==> src/rtl/fetch_pkg.sv <==
// Shared fetch-stage types and widths: the {pc, instr} entry carried from fetch to decode.
package fetch_pkg;

  localparam int FETCH_ADDR_W = 32;
  localparam int FETCH_DATA_W = 32;
  localparam logic [FETCH_ADDR_W-1:0] FETCH_RESET_PC = 32'h0;

  typedef struct packed {
    logic [FETCH_ADDR_W-1:0] pc;
    logic [FETCH_DATA_W-1:0] instr;
  } fetch_entry_t;

endpackage

==> src/rtl/fetch_queue_mem.sv <==
// Entry storage for the fetch queue: one synchronous write port, one asynchronous read port.
// Contents are deliberately not reset; validity is tracked by the queue's occupancy count.
module fetch_queue_mem
  import fetch_pkg::*;
#(
  parameter int DEPTH = 4,
  localparam int PTR_W = $clog2(DEPTH)
) (
  input  logic               CLK,
  input  logic               i_wrEn,
  input  logic [PTR_W-1:0]   i_wrPtr,
  input  fetch_entry_t       i_wrData,
  input  logic [PTR_W-1:0]   i_rdPtr,
  output fetch_entry_t       o_rdData
);

  fetch_entry_t r_mem [DEPTH];

  always_ff @(posedge CLK) begin
    if (i_wrEn) begin
      r_mem[i_wrPtr] <= i_wrData;
    end
  end

  assign o_rdData = r_mem[i_rdPtr];

endmodule

==> src/rtl/fetch_inst_queue.sv <==
// Prefetch instruction queue between fetch and decode, with single-cycle flush on redirect.
// Optional stall statistics counter is enabled with `define FETCH_QUEUE_STATS_EN.
module fetch_inst_queue
  import fetch_pkg::*;
#(
  parameter int DEPTH  = 4,
  parameter int DATA_W = FETCH_DATA_W,
  parameter int ADDR_W = FETCH_ADDR_W
) (
  input  logic                   CLK,
  input  logic                   RST,
  input  logic                   in_valid,
  output logic                   in_ready,
  input  logic [ADDR_W-1:0]      in_pc,
  input  logic [DATA_W-1:0]      in_instr,
  input  logic                   flush,
  output logic                   out_valid,
  input  logic                   out_ready,
  output logic [ADDR_W-1:0]      out_pc,
  output logic [DATA_W-1:0]      out_instr,
  output logic [$clog2(DEPTH):0] count
`ifdef FETCH_QUEUE_STATS_EN
  ,
  output logic [15:0]            stall_cnt
`endif
);

  localparam int PTR_W = $clog2(DEPTH);
  localparam int CNT_W = PTR_W + 1;

  logic [PTR_W-1:0] r_wrPtr;
  logic [PTR_W-1:0] r_rdPtr;
  logic [CNT_W-1:0] r_count;
  logic             w_full;
  logic             w_push;
  logic             w_pop;
  fetch_entry_t     w_wrEntry;
  fetch_entry_t     w_rdEntry;

  // in_ready depends only on registered state and reset, never on out_ready.
  assign w_full    = (r_count == CNT_W'(DEPTH));
  assign in_ready  = !w_full && !RST;
  assign out_valid = (r_count != '0);
  assign w_push    = in_valid && in_ready;
  assign w_pop     = out_valid && out_ready;
  assign count     = r_count;

  assign w_wrEntry.pc    = FETCH_ADDR_W'(in_pc);
  assign w_wrEntry.instr = FETCH_DATA_W'(in_instr);

  fetch_queue_mem #(
    .DEPTH(DEPTH)
  ) u_mem (
    .CLK      (CLK),
    .i_wrEn   (w_push && !flush),
    .i_wrPtr  (r_wrPtr),
    .i_wrData (w_wrEntry),
    .i_rdPtr  (r_rdPtr),
    .o_rdData (w_rdEntry)
  );

  assign out_pc    = out_valid ? ADDR_W'(w_rdEntry.pc)    : '0;
  assign out_instr = out_valid ? DATA_W'(w_rdEntry.instr) : '0;

  // Pointers wrap naturally at DEPTH; the separate count tells full from empty.
  always_ff @(posedge CLK or posedge RST) begin
    if (RST) begin
      r_wrPtr <= '0;
      r_rdPtr <= '0;
      r_count <= '0;
    end else if (flush) begin
      r_wrPtr <= '0;
      r_rdPtr <= '0;
      r_count <= '0;
    end else begin
      if (w_push) begin
        r_wrPtr <= r_wrPtr + PTR_W'(1);
      end
      if (w_pop) begin
        r_rdPtr <= r_rdPtr + PTR_W'(1);
      end
      r_count <= r_count + CNT_W'(w_push) - CNT_W'(w_pop);
    end
  end

`ifdef FETCH_QUEUE_STATS_EN
  logic [15:0] r_stallCnt;

  // Counts back-pressured fetch cycles; survives flush so redirects do not hide stalls.
  always_ff @(posedge CLK or posedge RST) begin
    if (RST) begin
      r_stallCnt <= '0;
    end else if (in_valid && !in_ready && (r_stallCnt != 16'hFFFF)) begin
      r_stallCnt <= r_stallCnt + 16'd1;
    end
  end

  assign stall_cnt = r_stallCnt;
`endif

endmodule

==> config.mk <==
export PLATFORM = ihp-sg13g2
export DESIGN_NAME = fetch_inst_queue
export DESIGN_NICKNAME = d
export VERILOG_FILES = /design/src/rtl/fetch_pkg.sv /design/src/rtl/fetch_queue_mem.sv /design/src/rtl/fetch_inst_queue.sv
export SDC_FILE = /design/constraint.sdc
export NUM_CORES = 1
export LEC_CHECK = 0
export ABC_AREA = 0
export CORE_ASPECT_RATIO = 0.5
export CORE_MARGIN = 20
export CORE_UTILIZATION = 45
export DETAILED_ROUTE_END_ITERATION = 16
export DONT_BUFFER_PORTS = 1
export PLACE_DENSITY = 0.67
export REMOVE_ABC_BUFFERS = 1
export SLEW_MARGIN = 0
export SYNTH_ARGS = -nofsm -noshare
export SYNTH_HDL_FRONTEND = slang
export SYNTH_SLANG_ARGS = --single-unit
==> constraint.sdc <==
create_clock -name CLK -period 1.1 [get_ports CLK]
set_input_delay 0.11 -clock CLK [delete_from_list [all_inputs] [get_ports CLK]]
set_output_delay 0.11 -clock CLK [all_outputs]
set_load 0.05 [all_outputs]
==> results of run 1 <==
-- sequential cells by signal, indices dropped and copies added, names as in the netlist --
signal / cells
u_mem.r_mem: 256
count: 3
r_rdPtr: 2
r_wrPtr: 2
-- worst paths after layout --
kind,from,cells after the start,end,slack [ps]
setup / recovery,count[0],6,out_instr[1],-190
hold / removal,RST,3,count[2],60
setup reg to reg,count[0],10,u_mem.r_mem[3][45],-120
hold reg to reg,u_mem.r_mem[2][57],1,u_mem.r_mem[2][57],310
max in group asynchronous,RST,1,r_wrPtr[1],920
min in group asynchronous,RST,1,count[1],160
-- worst reg2reg max path, stage delays in order, from the launching register on --
cell and delay, ps:
dfrbpq_2 190, buf_1 80, nor2_2 50, buf_2 80
a21oi_2 70, nand4_1 130, buf_4 130, buf_16 100
buf_16 80, buf_16 80, mux2_1 130
-- kinds of logic after synthesis --
family / Yosys count / share of synthesized area (%)
other: 1 / 0.0325
flip-flops: 263 / 57.7
multiplexers: 321 / 31.9
AND/OR/NAND/NOR: 86 / 3.63
AO/OA/AOI/OAI: 10 / 0.528
buffers and inverters: 58 / 5.97
XOR/XNOR: 5 / 0.325
-- timing repair --
item / 4_1_cts / 5_1_grt
hold buffers: 66 / 0
endpoints found under the hold margin: 263 / 0
gates resized for setup: 153 / 57
setup buffers: 24 / 10
pin swaps: 6 / 9
setup endpoints to repair: 290 / 322
-- stage by stage --
step	hold WS, ps	total power, uW	cell area [sq um]	worst slack (ps)	utilization, %
floorplan	166	17800	22900	-2680	-
global placement	174	18600	26000	-168	54.7
detailed placement	175	18700	26000	-183	54.7
CTS	18.2	28600	31300	-245	65.8
global route	33.0	29300	31900	-280	67.1
finish	55.8	28600	31900	-191	67.1
-- final cells by class --
cell class              instances  area, sq um
fillers                      1926        15700
flip-flops and latches        263        12900
multi-input cells             422         8140
repair buffers                274         6780
clock buffers                  49         2220
tie cells                     256         1860
inverters                       4         21.8
clock inverters                 1         5.44
-- layer usage --
layer,vias to the layer above,track usage (%),wire length (um)
Metal5,-,0,0
Metal4,0,0,192
Metal3,34,11.4,16100
Metal2,3149,18.2,23000
Metal1,3815,-,-
-- cells in the mapped netlist --
library cell / number / area [sq um]
a21oi_1: 3 / 27.2
or2_1: 1 / 9.07
tiehi: 1 / 7.26
nor2b_1: 3 / 27.2
nand2b_1: 1 / 9.07
or3_1: 1 / 12.7
nand3_1: 3 / 27.2
mux4_1: 64 / 2440
xor2_1: 2 / 29.0
a221oi_1: 2 / 29.0
inv_1: 4 / 21.8
o21ai_1: 2 / 18.1
nor2_1: 5 / 36.3
nor4_2: 2 / 43.5
buf_16: 18 / 816
nand3b_1: 1 / 12.7
a21oi_2: 2 / 29.0
mux2_2: 9 / 180
buf_1: 8 / 58.1
nand2_1: 1 / 7.26
nand2b_2: 1 / 14.5
a21o_2: 1 / 14.5
xnor2_1: 3 / 43.5
nor2_2: 1 / 10.9
and2_1: 65 / 590
nand4_1: 1 / 10.9
mux2_1: 248 / 4500
buf_8: 10 / 236
buf_2: 11 / 99.8
buf_4: 7 / 102
dfrbpq_1: 263 / 12900
-- report_power, final --
group          total (uW)  switching (uW)  internal, uW
sequential          15700             565         15100
clock                9490            3010          6470
combinational        3380            1190          2190
total               28600            4770         23800
-- cells in the final DEF (no fill, tap or decap), types with 5 or more instances in the layout --
| cell type | synthesis | layout |
|---|---|---|
| and2_2 | 0 | 10 |
| dfrbpq_1 | 263 | 258 |
| buf_8 | 10 | 105 |
| buf_16 | 18 | 112 |
| dlygate4sd3_1 | 0 | 66 |
| buf_4 | 7 | 9 |
| tiehi | 1 | 256 |
| dfrbpq_2 | 0 | 5 |
| nor2_1 | 5 | 5 |
| buf_1 | 8 | 22 |
| mux2_1 | 248 | 248 |
| buf_2 | 11 | 9 |
| inv_1 | 4 | 5 |
| and2_1 | 65 | 55 |
| mux2_2 | 9 | 9 |
| mux4_1 | 64 | 64 |
==> impl_metrics.csv, run 1 <==
group,metric,value,unit
drt,drc,0,
pwr,p_leak,1.35,uW
sta,drv_fanout,0,
cts,htreeDepth,3,
global_route,grt_max_degree,9,
floorplanning,start_util,46.9,%
sta,final_min_period_over_clock_period,117,%
cells_and_area,drive_above_1_share,21.0,%
cts,cts_root_buf,"buf_16",
cts,cts_tree,"built",
pwr,ir_drop,40.1,mV
worst_setup_path,slowest_stage,"or3_2",
worst_setup_path,crit_chain,"buf_8 > or3_2 > buf_8 > buf_2 > and2_1 > buf_8",
worst_setup_path,startpoint_type,"flop",
global_route,grt.overflow.total,0,
yosys,avgSynthCellArea,30.0,sq um
yosys,synth_cell_type_count,31,
floorplanning,ios,138,
worst_setup_path,slowest_delay,230,ps
yosys,yosysWarnings,1,
outcome,outcome,"complete, but fails checks",
drt,viasPerCell,5.51,
worst_hold_path,hold_path_class,"in -> reg",
run,cap_violations,0,
worst_setup_path,critPathCaptureType,"primary output",
floorplanning,std_cell_rows,40,
sta,hold_viol,0,
sta,period_needed,1290,ps
cells_and_area,diodes,0,
global_route,grt_pass1_wl,60.0,mm
sta,clock_skew,5.82,ps
placement,dp.cells,1126,
cts,path_clk_slew,30,ps
drt,vias,6998,
sta,finalMaxSlewViolations,0,
sta,setup_tns,-26330,ps
global_route,grt_antenna_before_repair,0,
placement,gp_congestion,0.481,
outcome,failed_checks,"negative setup slack",
sta,finalSetupViolCount,319,
cts,cts_buffer_depth,3,
cts,clock_latency,260,ps
cells_and_area,final_nets,1332,
sta,rsz0062_at_grt,"true",
cells_and_area,syn_to_final_growth,42.9,%
sta,relSlewSlack,90.9,%
floorplanning,die_h,198,um
global_route,grt_use_total,7.22,%
drt,wl,39.3,mm
global_route,grt_pass1_vias,8195,
cts,cts_sinks,263,
yosys,syn_area,22300,sq um
yosys,ys_seq_elements,263,
worst_setup_path,crit_path_max_fanout,6,
worst_setup_path,cpMostUsedCell,"buf_8",
sta,fin_ws,-191,ps
worst_setup_path,worstPathArrival,1180,ps
worst_setup_path,required,990,ps
pwr,p_per_area,895,nW/um^2
yosys,seq_area_frac_synth,57.7,%
worst_setup_path,crit_type,"reg -> out",
floorplanning,die_area,70200,sq um
drt,first_pass_iters,4,
floorplanning,core_area,47600,sq um
worst_setup_path,crit_family,"buffers and inverters",
drt,ant_nets,0,
worst_setup_path,critPathBufInv,4,
placement,dpl.hpwl,28.8,mm
floorplanning,tapCellCount,0,
cts,cts_made_buffers,42,
placement,port_buffers,0,
sta,tightestPinTransition,229,ps
yosys,syn-instance-count,744,
cells_and_area,fin_cells,1269,
drt,drtIter0Drc,236,
drt,wl_per_cell,31.0,um
floorplanning,die_w,355,um
sta,max_freq,775,MHz
Note: power is estimated with default switching activity, not from simulation.
==> run 2, diff against run 1 <==
Settings changed: CORE_ASPECT_RATIO 0.5 to 0.6, GPL_TIMING_DRIVEN set to 0.
==> run 2 against run 1 <==
Net effect: the run still ends with negative setup slack unresolved; via count is 0.27% lower; first-iteration DRC count down 14%; fmax decreased by 10%; worst setup slack worse by 150 ps; die area fell by 0.71%; register-to-register slack lost 220 ps; design area fell by 2.9%; sequential power is essentially flat; utilization decreased by 2.1 points; critical path type is now reg -> reg.
==> impl_metrics.csv, run 2 (synthesis gave the netlist of run 1 again) <==
group,metric,value,unit
pwr,p_int,23600,uW
global_route,grt_pass1_wl,61.3,mm
cells_and_area,largest_register_ffs,256,
worst_setup_path,startpoint_type,"flop",
drt,drtIter0Drc,203,
outcome,failed_checks,"negative setup slack",
drt,vias,6979,
worst_setup_path,worstPathArrival,1580,ps
worst_setup_path,critPathCaptureType,"flop",
sta,hold_viol,0,
floorplanning,tapCellCount,0,
cells_and_area,layout_commonest_cell,"dfrbpq_1",
drt,wl,41.8,mm
floorplanning,std_cell_rows,44,
sta,tightestPinTransition,242,ps
sta,final_min_period_over_clock_period,131,%
cts,htreeDepth,3,
cts,cts_made_buffers,42,
cells_and_area,top_register,"u_mem.r_mem",
sta,period_needed,1440,ps
cells_and_area,drive_above_1_share,22.0,%
pwr,ir_drop,18.4,mV
cells_and_area,design_area,31000,sq um
pwr,power.switching,4740,uW
cells_and_area,final_util,64.9,%
floorplanning,die_w,328,um
pwr,clock_power_share,33.6,%
cts,cts_tree,"built",
pwr,p_leak,1.39,uW
drt,ant_nets,0,
sta,fin_ws,-342,ps
cts,cts_root_buf,"buf_16",
sta,finalSetupViolCount,325,
run,cap_violations,0,
global_route,grt.overflow.total,0,
global_route,grt_use_total,7.77,%
cts,cts_buffer_depth,3,
outcome,outcome,"complete, but fails checks",
cells_and_area,final_nets,1290,
floorplanning,die_h,213,um
cells_and_area,diodes,0,
worst_setup_path,crit_path_max_fanout,7,
sta,max_freq,693,MHz
sta,relSlewSlack,90.3,%
global_route,grt_pass1_vias,7902,
placement,gp_congestion,0.499,
placement,port_buffers,0,
floorplanning,start_util,46.8,%
pwr,pwr-share-seq,55.3,%
worst_setup_path,required,1240,ps
drt,viasPerCell,5.69,
floorplanning,core_area,47700,sq um
cts,cts_sinks,263,
drt,drc,0,
sta,drv_fanout,0,
pwr,power_switching_share,16.7,%
drt,first_pass_iters,4,
placement,post-place-ws,-1100,ps
cells_and_area,fill_cells,2019,
cts,clock_latency,270,ps
worst_setup_path,crit_type,"reg -> reg",
global_route,grt_max_degree,9,
placement,dpl.hpwl,29.0,mm
cells_and_area,final_cell_mix,"dfrbpq_1, tiehi, mux2_1",
sta,setup_tns,-83390,ps
cts,path_clk_slew,20,ps
floorplanning,ios,138,
sta,finalMaxSlewViolations,0,
sta,rsz0062_at_grt,"true",
cells_and_area,syn_to_final_growth,38.7,%
pwr,p_per_area,914,nW/um^2
sta,whs,86.4,ps
worst_hold_path,hold_path_class,"in -> reg",
pwr,comb_power_share,11.1,%
drt,wl_per_cell,34.1,um
placement,dpl_cell_area,23400,sq um
floorplanning,die_area,69700,sq um
global_route,grt_antenna_before_repair,0,
sta,clock_skew,3.20,ps
==> run 2: changes by cell type in the layout (fill, tap and decap cells not counted), moves of 5 or more <==
cell    previous run  this run
buf_2              9        14
and2_1            55         1
buf_16           112       119
and2_2            10        64
buf_8            105        44
buf_1             22        31
==> run 2: worst max-delay path: stages (launching register included) <==
cell	delay [ps]
dfrbpq_2	290
nor2_2	90
buf_1	80
a21o_2	150
nor4_2	160
buf_2	140
buf_8	90
buf_16	80
buf_1	80
mux2_1	160
==> run 2: per-layer routing <==
layer	part of all wire [%]	wire length [um]	global-route usage, %	up-vias
Metal2	53	22200	18.2	3205
Metal5	0	0	0	-
Metal4	0.79	330	0	0
Metal1	-	-	-	3724
Metal3	46	19200	13.4	50
==> run 2: through the flow <==
stage,std cells,power (uW)
2_1_floorplan,945,17800
3_3_place_gp,945,18400
3_5_place_dp,1019,18200
4_1_cts,1207,28300
5_1_grt,1227,29100
6_report,1227,28300
==> run 2: layout make-up <==
type / count / area, sq um / area share (%)
clock inverter: 1 / 5.44 / 0.0176
timing repair buffer: 232 / 5740 / 18.5
tie: 256 / 1860 / 6.00
sequential: 263 / 12900 / 41.6
inverter: 4 / 21.8 / 0.0703
multi-input combinational: 422 / 8250 / 26.6
clock buffer: 49 / 2220 / 7.17
==> run 2: power by group through the flow <==
| stage | registers (uW) | clock network [uW] | logic [uW] |
|---|---|---|---|
| after floorplan | 15600 | 0 | 2220 |
| after global placement | 15800 | 0 | 2550 |
| after detailed placement | 15800 | 0 | 2410 |
| after CTS | 15700 | 9600 | 3010 |
| after global routing | 15800 | 9960 | 3360 |
| final | 15700 | 9510 | 3140 |
==> run 2: worst paths after layout <==
kind | startpoint | end | slack, ps | depth (start not counted)
worst max-delay path | count[0] | u_mem.r_mem[2][58] | -340 | 9
worst min-delay path | RST | count[2] | 90 | 3
worst max register to register | count[0] | u_mem.r_mem[2][58] | -340 | 9
worst min register to register | u_mem.r_mem[2][23] | u_mem.r_mem[2][23] | 310 | 1
max in group asynchronous | RST | count[2] | 920 | 1
min in group asynchronous | RST | r_wrPtr[0] | 160 | 1
==> run 2: repair_timing <==
item | in CTS | in global routing
setup buffers | 74 | 36
hold buffers | 65 | 1
setup endpoints to repair | 324 | 325
pin swaps | 22 | 18
hold endpoints to repair | 263 | 4
gates resized for setup | 357 | 66
==> run 3, diff against run 2 <==
Settings changed: GPL_TIMING_DRIVEN 0 to not set.
==> run 3 against run 2 <==
Net effect: the run still ends with negative setup slack unresolved; cell count grew 3.8%; non-clock buffer count is 47 higher; sequential cell count unchanged; global-route usage down 0.41 points; clock skew up 2.4 ps; worst setup slack improved by 150 ps; die area unchanged; combinational power is 8.6% higher; routed wire length is 6.1% lower; worst hold slack worse by 3.8 ps; critical path depth decreased by 3; largest cell class unchanged; highest routed layer unchanged.
==> impl_metrics.csv, run 3 (synthesis gave the netlist of run 1 again) <==
group,metric,value,unit
outcome,outcome,"complete, but fails checks",
outcome,failed_checks,"negative setup slack",
pwr,p_int,23800,uW
placement,port_buffers,0,
sta,finalMaxSlewViolations,0,
cts,cts_tree,"built",
sta,fin_ws,-192,ps
pwr,clock_power_share,33.0,%
pwr,power.switching,4720,uW
drt,ant_nets,0,
cells_and_area,top_register,"u_mem.r_mem",
pwr,pwr-share-seq,55.0,%
drt,drtIter0Drc,190,
cells_and_area,syn_to_final_growth,42.4,%
cts,cts_made_buffers,42,
sta,period_needed,1290,ps
global_route,grt.overflow.total,0,
pwr,ir_drop,17.1,mV
cells_and_area,final_cell_mix,"dfrbpq_1, tiehi, mux2_1",
global_route,grt_use_total,7.37,%
global_route,grt_antenna_before_repair,0,
cells_and_area,multi_input_area,8140,sq um
floorplanning,die_h,213,um
sta,clock_skew,5.56,ps
worst_setup_path,worstPathArrival,1180,ps
global_route,grt_pass1_vias,8096,
drt,viasPerCell,5.58,
global_route,grt_max_degree,9,
drt,wl_per_cell,30.8,um
drt,vias,7107,
cells_and_area,seq_area,12900,sq um
worst_hold_path,hold_path_class,"in -> reg",
drt,drc,0,
cells_and_area,final_nets,1337,
sta,setup_tns,-37980,ps
sta,drv_fanout,0,
worst_setup_path,rr_worst_depth,10,
pwr,power_switching_share,16.5,%
cts,cts_root_buf,"buf_16",
worst_setup_path,startpoint_type,"flop",
cells_and_area,layout_commonest_cell,"dfrbpq_1",
drt,first_pass_iters,4,
cells_and_area,fill_cells,1939,
pwr,p_per_area,897,nW/um^2
placement,dpl_cell_area,26100,sq um
global_route,grt_pass1_wl,60.2,mm
floorplanning,die_w,328,um
placement,dpl.hpwl,28.5,mm
worst_setup_path,critPathCaptureType,"primary output",
cts,cts_buffer_depth,3,
sta,relSlewSlack,89.0,%
drt,wl,39.3,mm
floorplanning,std_cell_rows,44,
floorplanning,start_util,46.8,%
worst_setup_path,crit_path_max_fanout,7,
placement,gp_congestion,0.501,
cts,clock_latency,260,ps
sta,finalSetupViolCount,322,
cts,path_clk_slew,20,ps
floorplanning,core_area,47700,sq um
worst_hold_path,worstHoldPathCells,3,
sta,max_freq,774,MHz
cells_and_area,design_area,31800,sq um
worst_setup_path,crit_type,"reg -> out",
sta,rsz0062_at_grt,"true",
pwr,comb_power_share,11.9,%
pwr,power.total,28500,uW
sta,hold_viol,0,
cells_and_area,drive_above_1_share,20.7,%
sta,tightestPinTransition,275,ps
cells_and_area,largest_register_ffs,256,
run,cap_violations,0,
cts,htreeDepth,3,
cells_and_area,diodes,0,
floorplanning,ios,138,
floorplanning,tapCellCount,0,
worst_setup_path,required,990,ps
sta,final_min_period_over_clock_period,117,%
floorplanning,die_area,69700,sq um
pwr,p_leak,1.37,uW
cts,cts_sinks,263,
==> run 3: changes by cell type in the layout (fill, tap and decap cells not counted), moves of 2 or more <==
cell	previous run	this run
and2_2	64	10
buf_2	14	16
buf_8	44	98
buf_16	119	111
and2_1	1	55
==> run 3: final cells by class <==
class / instances / share of cell area [%]
clock buffers: 49 / 6.99
multi-input cells: 422 / 25.6
clock inverters: 1 / 0.0171
inverters: 4 / 0.0684
tie cells: 256 / 5.84
flip-flops and latches: 263 / 40.5
repair buffers: 279 / 21.0
==> run 3: path summary, 6_finish.rpt <==
| kind | from | to | slack, ps |
|---|---|---|---|
| max | count[1] | out_pc[31] | -190 |
| min | RST | count[2] | 80 |
| max reg2reg | count[1] | u_mem.r_mem[1][20] | -150 |
| min reg2reg | u_mem.r_mem[2][51] | u_mem.r_mem[2][51] | 310 |
| max in group asynchronous | RST | r_wrPtr[1] | 930 |
| min in group asynchronous | RST | r_rdPtr[1] | 150 |
==> run 3: power by group through the flow <==
stage | Sequential (uW) | Clock [uW] | Combinational (uW)
global placement | 15800 | 0 | 2910
finish | 15700 | 9420 | 3410
CTS | 15700 | 9540 | 3370
global route | 15800 | 9890 | 3650
detailed placement | 15800 | 0 | 2930
floorplan | 15600 | 0 | 2220
==> run 3: through the flow <==
stage,hold slack (ps),std cells,util [%],setup slack (ps)
5_1_grt,65.1,1274,66.6,-276
6_report,82.6,1274,66.6,-192
4_1_cts,25.3,1273,66.1,-252
3_5_place_dp,178,1121,54.7,-200
2_1_floorplan,166,945,-,-2680
3_3_place_gp,178,1121,54.7,-152
==> run 3: what timing repair did <==
item                                    in CTS  in global routing
hold buffers                                66                  0
pin swaps                                   11                  9
setup buffers                               36                  8
endpoints found under the hold margin      263                  0
gates cloned                                 0                  0
endpoints found under the setup margin     317                326
gates resized for setup                    139                 36
==> run 3: per-layer routing <==
metal / wire length, um / global-route usage [%] / share of wire, %
Metal4: 128 / 0 / 0.33
Metal2: 20800 / 17.0 / 53
Metal3: 18300 / 12.9 / 47
Metal5: 0 / 0 / 0
==> run 3: critical path, stage by stage, from the launching register on <==
cell      delay, ps
dfrbpq_2        190
buf_8           100
or3_2           240
buf_8           120
buf_2            90
and2_1           90
buf_8            90
